### src/rtl/instr_encoder_if.sv
// Request/response bundle between an instruction-field producer and instr_encoder.
// The producer side is the master; the encoder is the slave.
interface instr_encoder_if #(
    parameter int CNT_W = 16
);
    logic             in_valid;
    logic             in_ready;
    logic             in_is_li32;
    logic [3:0]       in_group;
    logic [3:0]       in_ra;
    logic [3:0]       in_rb;
    logic [3:0]       in_rc;
    logic [3:0]       in_opcode;
    logic [15:0]      in_imm;
    logic [31:0]      in_imm32;
    logic             out_valid;
    logic             out_ready;
    logic [31:0]      out_instr;
    logic             out_bad;
    logic             out_last;
    logic [CNT_W-1:0] out_count;

    modport master (
        output in_valid, in_is_li32, in_group, in_ra, in_rb, in_rc,
               in_opcode, in_imm, in_imm32, out_ready,
        input  in_ready, out_valid, out_instr, out_bad, out_last, out_count
    );

    modport slave (
        input  in_valid, in_is_li32, in_group, in_ra, in_rb, in_rc,
               in_opcode, in_imm, in_imm32, out_ready,
        output in_ready, out_valid, out_instr, out_bad, out_last, out_count
    );
endinterface

### src/rtl/instr_encoder.sv
// Packs decoded Frost32 instruction fields into 32-bit words, expanding the
// LI32 macro into addi + cpyhi, behind a registered valid/ready output stage.
module instr_encoder #(
    parameter int CNT_W = 16
) (
    input  logic clk,
    input  logic rst,
    instr_encoder_if.slave bus
);
    typedef enum logic {IDLE, LI_HI} state_t;

    state_t      state;
    state_t      state_next;
    logic        load_ok;
    logic        accept;
    logic        load_en;
    logic        latch_hi;
    logic [31:0] word_d;
    logic        bad_d;
    logic        last_d;
    logic [3:0]  hi_ra;
    logic [15:0] hi_imm;

    // The output register may be reloaded whenever it is empty or being drained.
    assign load_ok      = !bus.out_valid || bus.out_ready;
    assign bus.in_ready = load_ok && (state == IDLE);
    assign accept       = bus.in_valid && bus.in_ready;

    always_ff @(posedge clk or posedge rst) begin
        if (rst) begin
            state <= IDLE;
        end else begin
            state <= state_next;
        end
    end

    always_comb begin
        state_next = state;
        case (state)
            IDLE:    if (accept && bus.in_is_li32 && (bus.in_imm32[31:16] != 16'h0000))
                         state_next = LI_HI;
            LI_HI:   if (load_ok)
                         state_next = IDLE;
            default: state_next = IDLE;
        endcase
    end

    // Selects the word to load: the pending cpyhi takes priority, so an LI32 pair stays contiguous.
    always_comb begin
        word_d   = 32'h0000_0000;
        bad_d    = 1'b0;
        last_d   = 1'b0;
        load_en  = 1'b0;
        latch_hi = 1'b0;
        if (state == LI_HI) begin
            load_en = load_ok;
            word_d  = {4'h1, hi_ra, 4'h0, 4'hD, hi_imm};
            last_d  = 1'b1;
        end else if (accept) begin
            load_en = 1'b1;
            if (bus.in_is_li32) begin
                word_d   = {4'h1, bus.in_ra, 4'h0, 4'h0, bus.in_imm32[15:0]};
                last_d   = (bus.in_imm32[31:16] == 16'h0000);
                latch_hi = (bus.in_imm32[31:16] != 16'h0000);
            end else begin
                last_d = 1'b1;
                if (bus.in_group == 4'h1) begin
                    word_d = {4'h1, bus.in_ra, bus.in_rb, bus.in_opcode, bus.in_imm};
                end else begin
                    word_d = {bus.in_group, bus.in_ra, bus.in_rb, bus.in_rc, 12'h000, bus.in_opcode};
                end
                bad_d = (bus.in_group > 4'h3)
                     || ((bus.in_group == 4'h0) && (bus.in_opcode >= 4'd12))
                     || ((bus.in_group == 4'h2) && (bus.in_opcode >= 4'd4))
                     || ((bus.in_group == 4'h3) && (bus.in_opcode >= 4'd8));
            end
        end
    end

    // Word fields only change on a load, so a stalled word stays put.
    always_ff @(posedge clk or posedge rst) begin
        if (rst) begin
            bus.out_valid <= 1'b0;
            bus.out_instr <= 32'h0000_0000;
            bus.out_bad   <= 1'b0;
            bus.out_last  <= 1'b0;
            bus.out_count <= '0;
            hi_ra         <= 4'h0;
            hi_imm        <= 16'h0000;
        end else begin
            if (bus.out_valid && bus.out_ready) begin
                bus.out_count <= bus.out_count + 1'b1;
            end
            if (load_en) begin
                bus.out_valid <= 1'b1;
                bus.out_instr <= word_d;
                bus.out_bad   <= bad_d;
                bus.out_last  <= last_d;
            end else if (bus.out_ready) begin
                bus.out_valid <= 1'b0;
            end
            if (latch_hi) begin
                hi_ra  <= bus.in_ra;
                hi_imm <= bus.in_imm32[31:16];
            end
        end
    end
endmodule
### src/flat_wrapper.sv
// flat-port wrapper written by rule: the top's interface ports become plain ports
module instr_encoder_flat 
#(
    parameter int CNT_W = 16
)
  (clk, rst, bus_in_valid, bus_in_is_li32, bus_in_group, bus_in_ra, bus_in_rb, bus_in_rc, bus_in_opcode, bus_in_imm, bus_in_imm32, bus_out_ready, bus_in_ready, bus_out_valid, bus_out_instr, bus_out_bad, bus_out_last, bus_out_count);
  instr_encoder_if #(.CNT_W(CNT_W)) bus_i ();
  input  logic clk;
  input  logic rst;
  input wire logic [$bits(bus_i.in_valid)-1:0] bus_in_valid;
  input wire logic [$bits(bus_i.in_is_li32)-1:0] bus_in_is_li32;
  input wire logic [$bits(bus_i.in_group)-1:0] bus_in_group;
  input wire logic [$bits(bus_i.in_ra)-1:0] bus_in_ra;
  input wire logic [$bits(bus_i.in_rb)-1:0] bus_in_rb;
  input wire logic [$bits(bus_i.in_rc)-1:0] bus_in_rc;
  input wire logic [$bits(bus_i.in_opcode)-1:0] bus_in_opcode;
  input wire logic [$bits(bus_i.in_imm)-1:0] bus_in_imm;
  input wire logic [$bits(bus_i.in_imm32)-1:0] bus_in_imm32;
  input wire logic [$bits(bus_i.out_ready)-1:0] bus_out_ready;
  output wire logic [$bits(bus_i.in_ready)-1:0] bus_in_ready;
  output wire logic [$bits(bus_i.out_valid)-1:0] bus_out_valid;
  output wire logic [$bits(bus_i.out_instr)-1:0] bus_out_instr;
  output wire logic [$bits(bus_i.out_bad)-1:0] bus_out_bad;
  output wire logic [$bits(bus_i.out_last)-1:0] bus_out_last;
  output wire logic [$bits(bus_i.out_count)-1:0] bus_out_count;
  assign bus_i.in_valid = bus_in_valid;
  assign bus_i.in_is_li32 = bus_in_is_li32;
  assign bus_i.in_group = bus_in_group;
  assign bus_i.in_ra = bus_in_ra;
  assign bus_i.in_rb = bus_in_rb;
  assign bus_i.in_rc = bus_in_rc;
  assign bus_i.in_opcode = bus_in_opcode;
  assign bus_i.in_imm = bus_in_imm;
  assign bus_i.in_imm32 = bus_in_imm32;
  assign bus_i.out_ready = bus_out_ready;
  assign bus_in_ready = bus_i.in_ready;
  assign bus_out_valid = bus_i.out_valid;
  assign bus_out_instr = bus_i.out_instr;
  assign bus_out_bad = bus_i.out_bad;
  assign bus_out_last = bus_i.out_last;
  assign bus_out_count = bus_i.out_count;
  instr_encoder #(.CNT_W(CNT_W)) u_core (.clk(clk), .rst(rst), .bus(bus_i));
endmodule
### config.mk
export PLATFORM = ihp-sg13g2
export DESIGN_NAME = instr_encoder_flat
export DESIGN_NICKNAME = d
export VERILOG_FILES = /design/src/rtl/instr_encoder_if.sv /design/src/rtl/instr_encoder.sv /design/src/flat_wrapper.sv
export SDC_FILE = /design/constraint.sdc
export NUM_CORES = 1
export LEC_CHECK = 0
export BUFFER_PORTS_ARGS = -buffer_cell sg13g2_buf_4
export CORE_UTILIZATION = 55
export CTS_CLUSTER_DIAMETER = 50
export CTS_CLUSTER_SIZE = 4
export DETAILED_ROUTE_END_ITERATION = 6
export PLACE_DENSITY = 0.95
export SYNTH_ARGS = -nofsm -noshare
export SYNTH_HDL_FRONTEND = slang
export SYNTH_SLANG_ARGS = --single-unit
### constraint.sdc
create_clock -name clk -period 2.7 [get_ports clk]
set_clock_uncertainty 0.1 [all_clocks]
set_input_delay 0.135 -clock clk [delete_from_list [all_inputs] [get_ports clk]]
set_output_delay 0.135 -clock clk [all_outputs]
set_load 0.03 [all_outputs]
==> qor.yml, run 1 <==
ys.flop_type: "dfrbpq_1"
final_antenna_net_count: 0
cts_tree: "done"
ys_ff_latch: 72
clkTransAtPathRegs_ps: 40
outcome: "complete, but fails checks"
max_cap_violations: 0
yosys-top-cells-area: "dfrbpq_1, mux2_1, a22oi_1"
post_dp_cell_area_um2: 7890
firstDrtPassIters: 4
slew_viol_final: 0
timing.final.crit_share_pct: 80.7
end_kind: "register"
ir_drop_mv: 3.70
htree_levels: 4
overflow: 0
grt_pass1_vias: 3692
worst_slew_pin_slew_ps: 431
remaining_drc_errors: 0
dp.final_hpwl_mm: 11.3
floorplan.initialDensity_pct: 57.1
num_antenna_cells: 0
drt_iter0_markers: 545
fin_nets: 611
ys_seq_area_share_pct: 57.6
grt_start_max_net_pins: 17
die_w_um: 141
synthDistinctLibCells: 31
synthCells: 315
core_area_um2: 10700
yosys_warnings: 1
layout-drive-gt1-share_pct: 27.9
crit_arrival_ps: 2290
crit_fanout: 8
setup_viol: 0
dieArea_um2: 19700
yosysMostFrequentCell: "dfrbpq_1"
cp.required_ps: 2810
track_usage_pct: 13.2
p_total_mw: 3.36
max_freq_ghz: 0.459
clock_path_buffers: 2
design_area_um2: 9440
ios: 125
vias: 3777
grt_first_pass_wirelength_mm: 28.3
layout_min_cycle_time_ps: 2180
viasPerCell: 6.94
p_per_area_nw_per_um2: 356
rsz0062_at_grt: "no"
antenna_found_initial: 0
cts.sinks: 72
ff_latch_area_um2: 3530
critical_path_class: "register to register"
cts-root-buf: "buf_4"
place_ws_ps: 1110
fin_setup_tns_ps: 0
synthTopCellsByCount: "dfrbpq_1, inv_1, a22oi_1"
synth_area_um2: 6120
cp-start-kind: "register"
netlist.area_leader.share_pct: 57.6
hp-class: "input pin to register"
cts_buffers: 17
fill_cells: 263
row_count: 27
routabilityCongestion: 0.570
postSynthAreaPerCell_um2: 19.4
setup_slack_ps: 521
portBuffers: 124
clock_latency_ps: 330
post-route-util_pct: 88.0
tapCellCount: 0
drv_fanout: 1
syn_nets: 388
area_growth_pct: 54.2
wirelength_mm: 20.0
failed_checks: "max-fanout violations"
p_leak_nw: 199
synth_top_area_cell: "dfrbpq_1"
fp.dieH_um: 141
hold_viol: 0
relSlewSlack_pct: 82.8
wire_per_inst_um: 36.8
multi_input_area_um2: 2120
-- report_power, final --
group          total [mW]  internal [mW]  switching [mW]
registers            1.84           1.72           0.121
clock network       0.764          0.455           0.309
logic               0.758          0.381           0.376
total                3.36           2.56           0.807
-- what timing repair did --
action                                 4_1_cts  5_1_grt
resized for setup                            0        0
setup buffers                                0        0
hold buffers                                66        2
endpoints found under the hold margin       56        2
-- critical path, stage by stage (launching register included) --
cell	delay, ps
dfrbpq_1	260
nand2b_1	230
o21ai_1	190
buf_1	250
buf_1	200
buf_1	220
a221oi_1	80
a22oi_1	120
dlygate4sd3_1	410
-- cell usage in the layout (no fill, tap or decap), drive strengths merged, types with 15 or more instances in the layout --
| cell | n |
|---|---|
| inv | 47 |
| mux2 | 20 |
| nand2 | 19 |
| a22oi | 28 |
| buf | 173 |
| dlygate4sd3 | 68 |
| dfrbpq | 72 |
| nand3 | 20 |
| o21ai | 15 |
-- logic make-up (layout without fill, tap and decap cells) --
group | Yosys count | after routing | synth area share (%)
buffers and inverters | 59 | 288 | 7.73
XOR/XNOR | 16 | 16 | 3.79
multiplexers | 20 | 20 | 5.93
AND/OR/NAND/NOR | 80 | 80 | 12.7
flip-flops | 72 | 72 | 57.6
AO/OA/AOI/OAI | 68 | 68 | 12.2
-- path summary, 6_finish.rpt --
| path | slack, ps | startpoint | end | depth (start not counted) |
|---|---|---|---|---|
| min in group asynchronous | 30 | rst | u_core.hi_imm[12] | 2 |
| hold reg to reg | 200 | u_core.bus.out_count[14] | u_core.bus.out_count[14] | 1 |
| setup reg to reg | 520 | u_core.bus.out_valid | u_core.bus.out_instr[6] | 8 |
| setup / recovery | 520 | u_core.bus.out_valid | u_core.bus.out_instr[6] | 8 |
| max in group asynchronous | 1710 | rst | u_core.bus.out_bad | 5 |
| hold / removal | 20 | bus_in_is_li32 | u_core.bus.out_instr[18] | 4 |
-- flip-flops by register name (all words and copies together), names as in the netlist --
signal	count
u_core.hi_ra	4
u_core.bus.out_count	16
u_core.bus.out_last	1
u_core.bus.out_bad	1
u_core.hi_imm	16
u_core.state	1
u_core.bus.out_instr	32
u_core.bus.out_valid	1
-- stage by stage --
step                std cells  hold WS, ps
CTS                       542         2.32
global route              544         15.1
global placement          451          172
floorplan                 315          132
detailed placement        451          182
finish                    544         24.7
-- routing by layer --
layer   track usage (%)  up-vias  routed length, um
Metal1                -     1626                  -
Metal2             36.6     1812              10200
Metal3             17.2      337               7390
Metal4             1.56        2               2490
Metal5                0        -                  8
-- cell type report --
type	instances	area share (%)
Clock inverter	8	0.461
Inverter	39	2.25
Sequential cell	72	37.4
Timing Repair Buffer	224	33.3
Multi-Input combinational cell	184	22.5
Clock buffer	17	4.15
Note: power is estimated with default switching activity, not from simulation.
==> run 2, diff against run 1 <==
--- a/config.mk
+++ b/config.mk
@@ -6,11 +6,11 @@
 export NUM_CORES = 1
 export LEC_CHECK = 0
 export BUFFER_PORTS_ARGS = -buffer_cell sg13g2_buf_4
-export CORE_UTILIZATION = 55
+export CORE_UTILIZATION = 51
 export CTS_CLUSTER_DIAMETER = 50
 export CTS_CLUSTER_SIZE = 4
 export DETAILED_ROUTE_END_ITERATION = 6
-export PLACE_DENSITY = 0.95
+export PLACE_DENSITY = 0.93
 export SYNTH_ARGS = -nofsm -noshare
 export SYNTH_HDL_FRONTEND = slang
 export SYNTH_SLANG_ARGS = --single-unit
==> constraint.sdc (replaced) <==
create_clock -name clk -period 2.2 [get_ports clk]
set_clock_uncertainty 0.1 [all_clocks]
set_input_delay 0.11 -clock clk [delete_from_list [all_inputs] [get_ports clk]]
set_output_delay 0.11 -clock clk [all_outputs]
set_load 0.03 [all_outputs]
==> qor.yml, run 2 (synthesis results as in run 1) <==
antenna_found_initial: 0  # unchanged
p_total_mw: 4.13  # +23%
cts_buffers: 17  # unchanged
outcome: "complete, but fails checks"
die_w_um: 145  # +2.9%
firstDrtPassIters: 4  # unchanged
floorplan.initialDensity_pct: 53.1  # -4.0 points
timing.final.crit_share_pct: 97.3  # +17 points
viasPerCell: 6.44  # -7.3%
largest-register: "u_core.bus.out_instr"
wire_per_inst_um: 32.6  # -11%
grt_pass1_vias: 3558  # -3.6%
max_freq_ghz: 0.467  # +1.8%
crit_arrival_ps: 2260  # -30 ps
cts-root-buf: "buf_4"
fin_nets: 618  # +1.1%
crit_fanout: 8  # unchanged
p_per_area_nw_per_um2: 433  # +21%
setup_slack_ps: 58.7  # -462 ps
postCtsSetupRepairBufs: 0  # unchanged
p_sw_uw: 974  # +21%
hp-class: "input pin to register"
drv_fanout: 1  # unchanged
overflow: 0  # unchanged
row_count: 28  # +3.7%
final_antenna_net_count: 0  # unchanged
core_area_um2: 11500  # +7.5%
fin_setup_tns_ps: 0  # unchanged
reg.largest.list: "u_core.bus.out_instr (32), u_core.bus.out_count (16), u_core.hi_imm (16)"
holdWs_ps: 64.1  # +39.4 ps
place_ws_ps: 650  # -461 ps
clock_latency_ps: 340  # about the same
tapCellCount: 0  # unchanged
final_cell_mix: "buf_4, dlygate4sd3_1, dfrbpq_1"
max_cap_violations: 0  # unchanged
wirelength_mm: 18.0  # -10%
hold_viol: 0  # unchanged
cts.sinks: 72  # unchanged
final_cells: 551  # +1.3%
dp_cells: 452  # +0.22%
worst_slew_pin_slew_ps: 428  # -2.98 ps
dieArea_um2: 20900  # +5.9%
combinationalPowerShare_pct: 22.7  # +0.2 points
num_antenna_cells: 0  # unchanged
p_leak_nw: 239  # +21%
layout-drive-gt1-share_pct: 27.6  # -0.35 points
layout_min_cycle_time_ps: 2140  # -38.0 ps
ir_drop_mv: 5.48  # +48%
grt_start_max_net_pins: 17  # unchanged
grt_first_pass_wirelength_mm: 27.1  # -4.3%
slew_viol_final: 0  # unchanged
cp.required_ps: 2310  # -500 ps
setup_viol: 0  # unchanged
critical_path_class: "register to register"
vias: 3548  # -6.1%
relSlewSlack_pct: 82.9  # +0.12 points
track_usage_pct: 11.8  # -1.4 points
p_int_mw: 3.16  # +23%
cts_tree: "done"
drt_iter0_markers: 353  # -35%
remaining_drc_errors: 0  # unchanged
fp.dieH_um: 145  # +2.9%
swShare_pct: 23.6  # -0.41 points
rsz0062_at_grt: "no"
final_common_cell: "buf_4"
routabilityCongestion: 0.537  # -5.8%
portBuffers: 124  # unchanged
clkTransAtPathRegs_ps: 40  # about the same
area_growth_pct: 55.9
clock_path_buffers: 2  # unchanged
ios: 125  # unchanged
end_kind: "register"
dp.final_hpwl_mm: 11.6  # +2.2%
htree_levels: 4  # unchanged
cp-start-kind: "register"
p_clk_share_pct: 22.9  # +0.2 points
failed_checks: "max-fanout violations"
p_seq_share_pct: 54.5  # -0.3 points
largest_register_ff_count: 32  # unchanged
[run 2: cell count changes in the layout (fill, tap and decap cells not counted), sizes merged]
cell and delta:
buf +1, dlygate4sd3 +6
[run 2: final cells by class]
class                           instances  area [um^2]
Sequential cell                        72         3530
Timing Repair Buffer                  231         3250
Multi-Input combinational cell        184         2120
Fill cell                             336         1990
Clock buffer                           17          392
Inverter                               39          212
Clock inverter                          8         43.5
[run 2: path summary, 6_finish.rpt]
check                           depth (start not counted)  slack, ps                        to                      from
worst min register to register                          1        180  u_core.bus.out_count[15]  u_core.bus.out_count[15]
min in group asynchronous                               3        330   u_core.bus.out_count[3]                       rst
worst max register to register                          7         60   u_core.bus.out_instr[6]              u_core.state
worst min-delay path                                    4         60  u_core.bus.out_instr[18]          bus_in_opcode[2]
max in group asynchronous                               5       1060  u_core.bus.out_instr[18]                       rst
worst max-delay path                                    7         60   u_core.bus.out_instr[6]              u_core.state
[run 2: worst max-delay path, cell delays in order (launching register included)]
cell and delay [ps]:
dfrbpq_1 240, buf_1 180, o21ai_1 390, buf_1 290, buf_1 210, a221oi_1 80
a22oi_1 110, dlygate4sd3_1 410
[run 2: power groups by stage]
stage	sequential [mW]	clock [mW]	combinational, mW
after global placement	2.25	0	0.741
final	2.25	0.944	0.937
after global routing	2.27	1.01	0.990
after floorplan	2.38	0	0.255
after CTS	2.24	0.926	0.905
after detailed placement	2.26	0	0.766
[run 2: layer usage]
layer	routed length, um	global-route usage, %	up-vias
Metal2	9160	31.8	1682
Metal3	7170	16.3	224
Metal1	-	-	1642
Metal5	0	0	-
Metal4	1650	1.38	0
[run 2: per-stage QoR]
stage	instance area, um^2	utilization [%]
floorplan	6120	-
global placement	7900	68.5
detailed placement	7900	68.5
CTS	9550	82.8
global route	9550	82.8
finish	9550	82.8
[run 2: repair_timing]
| item | in CTS | in global routing |
|---|---|---|
| hold buffers | 74 | 0 |
| endpoints found under the hold margin | 59 | 0 |
| gates resized for setup | 0 | 0 |
| setup endpoints to repair | 0 | 0 |
==> run 3, diff against run 2 <==
--- a/config.mk
+++ b/config.mk
@@ -6,7 +6,9 @@
 export NUM_CORES = 1
 export LEC_CHECK = 0
 export BUFFER_PORTS_ARGS = -buffer_cell sg13g2_buf_4
-export CORE_UTILIZATION = 51
+export CELL_PAD_IN_SITES_DETAIL_PLACEMENT = 0
+export CELL_PAD_IN_SITES_GLOBAL_PLACEMENT = 1
+export CORE_UTILIZATION = 41
 export CTS_CLUSTER_DIAMETER = 50
 export CTS_CLUSTER_SIZE = 4
 export DETAILED_ROUTE_END_ITERATION = 6
==> qor.yml, run 3 (synthesis results as in run 1) <==
fill_cells: 623  # +85%
remaining_drc_errors: 0  # unchanged
post_dp_cell_area_um2: 7890  # about the same
floorplan.initialDensity_pct: 42.9  # -10 points
final_cells: 548  # -0.54%
slew_viol_final: 0  # unchanged
p_leak_nw: 401  # +68%
clock_latency_ps: 330  # about the same
relSlewSlack_pct: 82.6  # -0.35 points
multi_input_area_um2: 2120  # unchanged
cts_buffers: 17  # unchanged
worst_slew_pin_slew_ps: 436  # +8.78 ps
antenna_found_initial: 0  # unchanged
crit_chain: "buf_1, nand2b_2, nor3_2, buf_1, buf_1, a221oi_1, a22oi_1, dlygate4sd3_1"
max_cap_violations: 0  # unchanged
clock_path_buffers: 2  # unchanged
portBuffers: 124  # unchanged
end_kind: "register"
final_antenna_net_count: 0  # unchanged
ir_drop_mv: 5.13  # -6.4%
crit_arrival_ps: 2120  # -140 ps
reg.largest.list: "u_core.bus.out_instr (32), u_core.bus.out_count (16), u_core.hi_imm (16)"
cts.repair.resized: 0  # unchanged
p_int_mw: 3.15  # -0.14%
layout-drive-gt1-share_pct: 27.7  # +0.15 points
grt_first_pass_wirelength_mm: 23.9  # -12%
place_ws_ps: 577  # -73.8 ps
vias: 3124  # -12%
crit_fanout: 8  # unchanged
firstDrtPassIters: 4  # unchanged
tapCellCount: 0  # unchanged
critical_path_class: "register to register"
cpMostUsedCell: "buf_1"
die_w_um: 157  # +8.7%
dp_cells: 451  # -0.22%
hold_viol: 0  # unchanged
timing.final.crit_share_pct: 91.3  # -6.1 points
layout_min_cycle_time_ps: 2010  # -134 ps
swShare_pct: 22.3  # -1.3 points
crit_path_top_delay_cell: "dlygate4sd3_1"
max_freq_ghz: 0.498  # +6.7%
num_antenna_cells: 0  # unchanged
design_area_um2: 9510  # -0.42%
cpLargestDelayFamily: "buffers and inverters"
fin_nets: 615  # -0.49%
viasPerCell: 5.70  # -11%
final_common_cell: "buf_4"
largest-register: "u_core.bus.out_instr"
cp-start-kind: "register"
clkTransAtPathRegs_ps: 30  # about the same
largest_register_ff_count: 32  # unchanged
core_area_um2: 14300  # +24%
grt_start_max_net_pins: 17  # unchanged
routabilityCongestion: 0.532  # -0.88%
wire_per_inst_um: 28.5  # -13%
p_per_area_nw_per_um2: 427  # -1.4%
ios: 125  # unchanged
critPathBufInv: 4  # unchanged
critPathMaxStageDelay_ps: 390  # -20 ps
wirelength_mm: 15.6  # -13%
dieArea_um2: 24700  # +18%
final_cell_mix: "buf_4, dlygate4sd3_1, dfrbpq_1"
fin_setup_tns_ps: 0  # unchanged
setup_viol: 0  # unchanged
cts_tree: "done"
cp.required_ps: 2320  # about the same
rsz0062_at_grt: "no"
overflow: 0  # unchanged
p_clk_share_pct: 22.7  # -0.2 points
cts-root-buf: "buf_4"
dp.final_hpwl_mm: 11.3  # -2.1%
grt_pass1_vias: 3316  # -6.8%
p_sw_uw: 904  # -7.1%
outcome: "complete, but fails checks"
combinationalPowerShare_pct: 22.1  # -0.6 points
ff_latch_area_um2: 3530  # unchanged
area_growth_pct: 55.2
row_count: 31  # +11%
track_usage_pct: 8.79  # -3.0 points
setup_slack_ps: 192  # +134 ps
drv_fanout: 1  # unchanged
drt_iter0_markers: 187  # -47%
hp-class: "input pin to register"
p_seq_share_pct: 55.1  # +0.6 points
htree_levels: 4  # unchanged
cts.sinks: 72  # unchanged
fp.dieH_um: 157  # +8.7%
failed_checks: "max-fanout violations"
-- run 3: cell count changes in the layout (fill, tap and decap cells not counted) --
cell and delta:
dlygate4sd3_1 -2, buf_1 -1
-- run 3: power groups by stage --
stage / Clock (mW) / Combinational, mW / Sequential, mW
finish: 0.922 / 0.899 / 2.24
global route: 1.00 / 0.960 / 2.26
CTS: 0.941 / 0.895 / 2.24
detailed placement: 0 / 0.761 / 2.25
global placement: 0 / 0.745 / 2.25
floorplan: 0 / 0.255 / 2.38
-- run 3: final timing paths --
| check | startpoint | cells past startpoint | slack [ps] | to |
|---|---|---|---|---|
| hold / removal | bus_in_is_li32 | 4 | 6 | u_core.bus.out_bad |
| hold reg to reg | u_core.bus.out_instr[28] | 2 | 190 | u_core.bus.out_instr[28] |
| max in group asynchronous | rst | 4 | 1400 | u_core.state |
| min in group asynchronous | rst | 2 | 60 | u_core.bus.out_count[5] |
| setup reg to reg | u_core.state | 8 | 190 | u_core.bus.out_instr[4] |
| setup / recovery | u_core.state | 8 | 190 | u_core.bus.out_instr[4] |
-- run 3: through the flow --
stage / total power [mW] / hold slack (ps) / util [%]
floorplan: 2.64 / 107 / -
global placement: 2.99 / 173 / 55.3
detailed placement: 3.01 / 176 / 55.3
CTS: 4.07 / 0.470 / 66.5
global route: 4.22 / 7.52 / 66.5
finish: 4.06 / 5.94 / 66.5
-- run 3: area by class of cell --
| class | count | area share, % |
|---|---|---|
| Sequential cell | 72 | 37.1 |
| Timing Repair Buffer | 228 | 33.7 |
| Multi-Input combinational cell | 184 | 22.3 |
| Clock buffer | 17 | 4.12 |
| Inverter | 39 | 2.23 |
| Clock inverter | 8 | 0.458 |
-- run 3: what timing repair did --
action                                 4_1_cts  5_1_grt
endpoints found under the hold margin       57        0
setup buffers                                0        0
hold buffers                                72        0
-- run 3: worst register-to-register path: cells and delay by family, from the launching register on --
family | cells | stage delay, ps
compound gates | 2 | 210
buf+inv | 4 | 940
flops | 1 | 220
simple gates | 2 | 420
-- run 3: layer usage --
metal   wire, um  GRT usage [%]  up-vias
Metal4       537          0.294        0
Metal1         -              -     1636
Metal3      6610           13.1       79
Metal2      8450           22.8     1409
Metal5         0              0        -
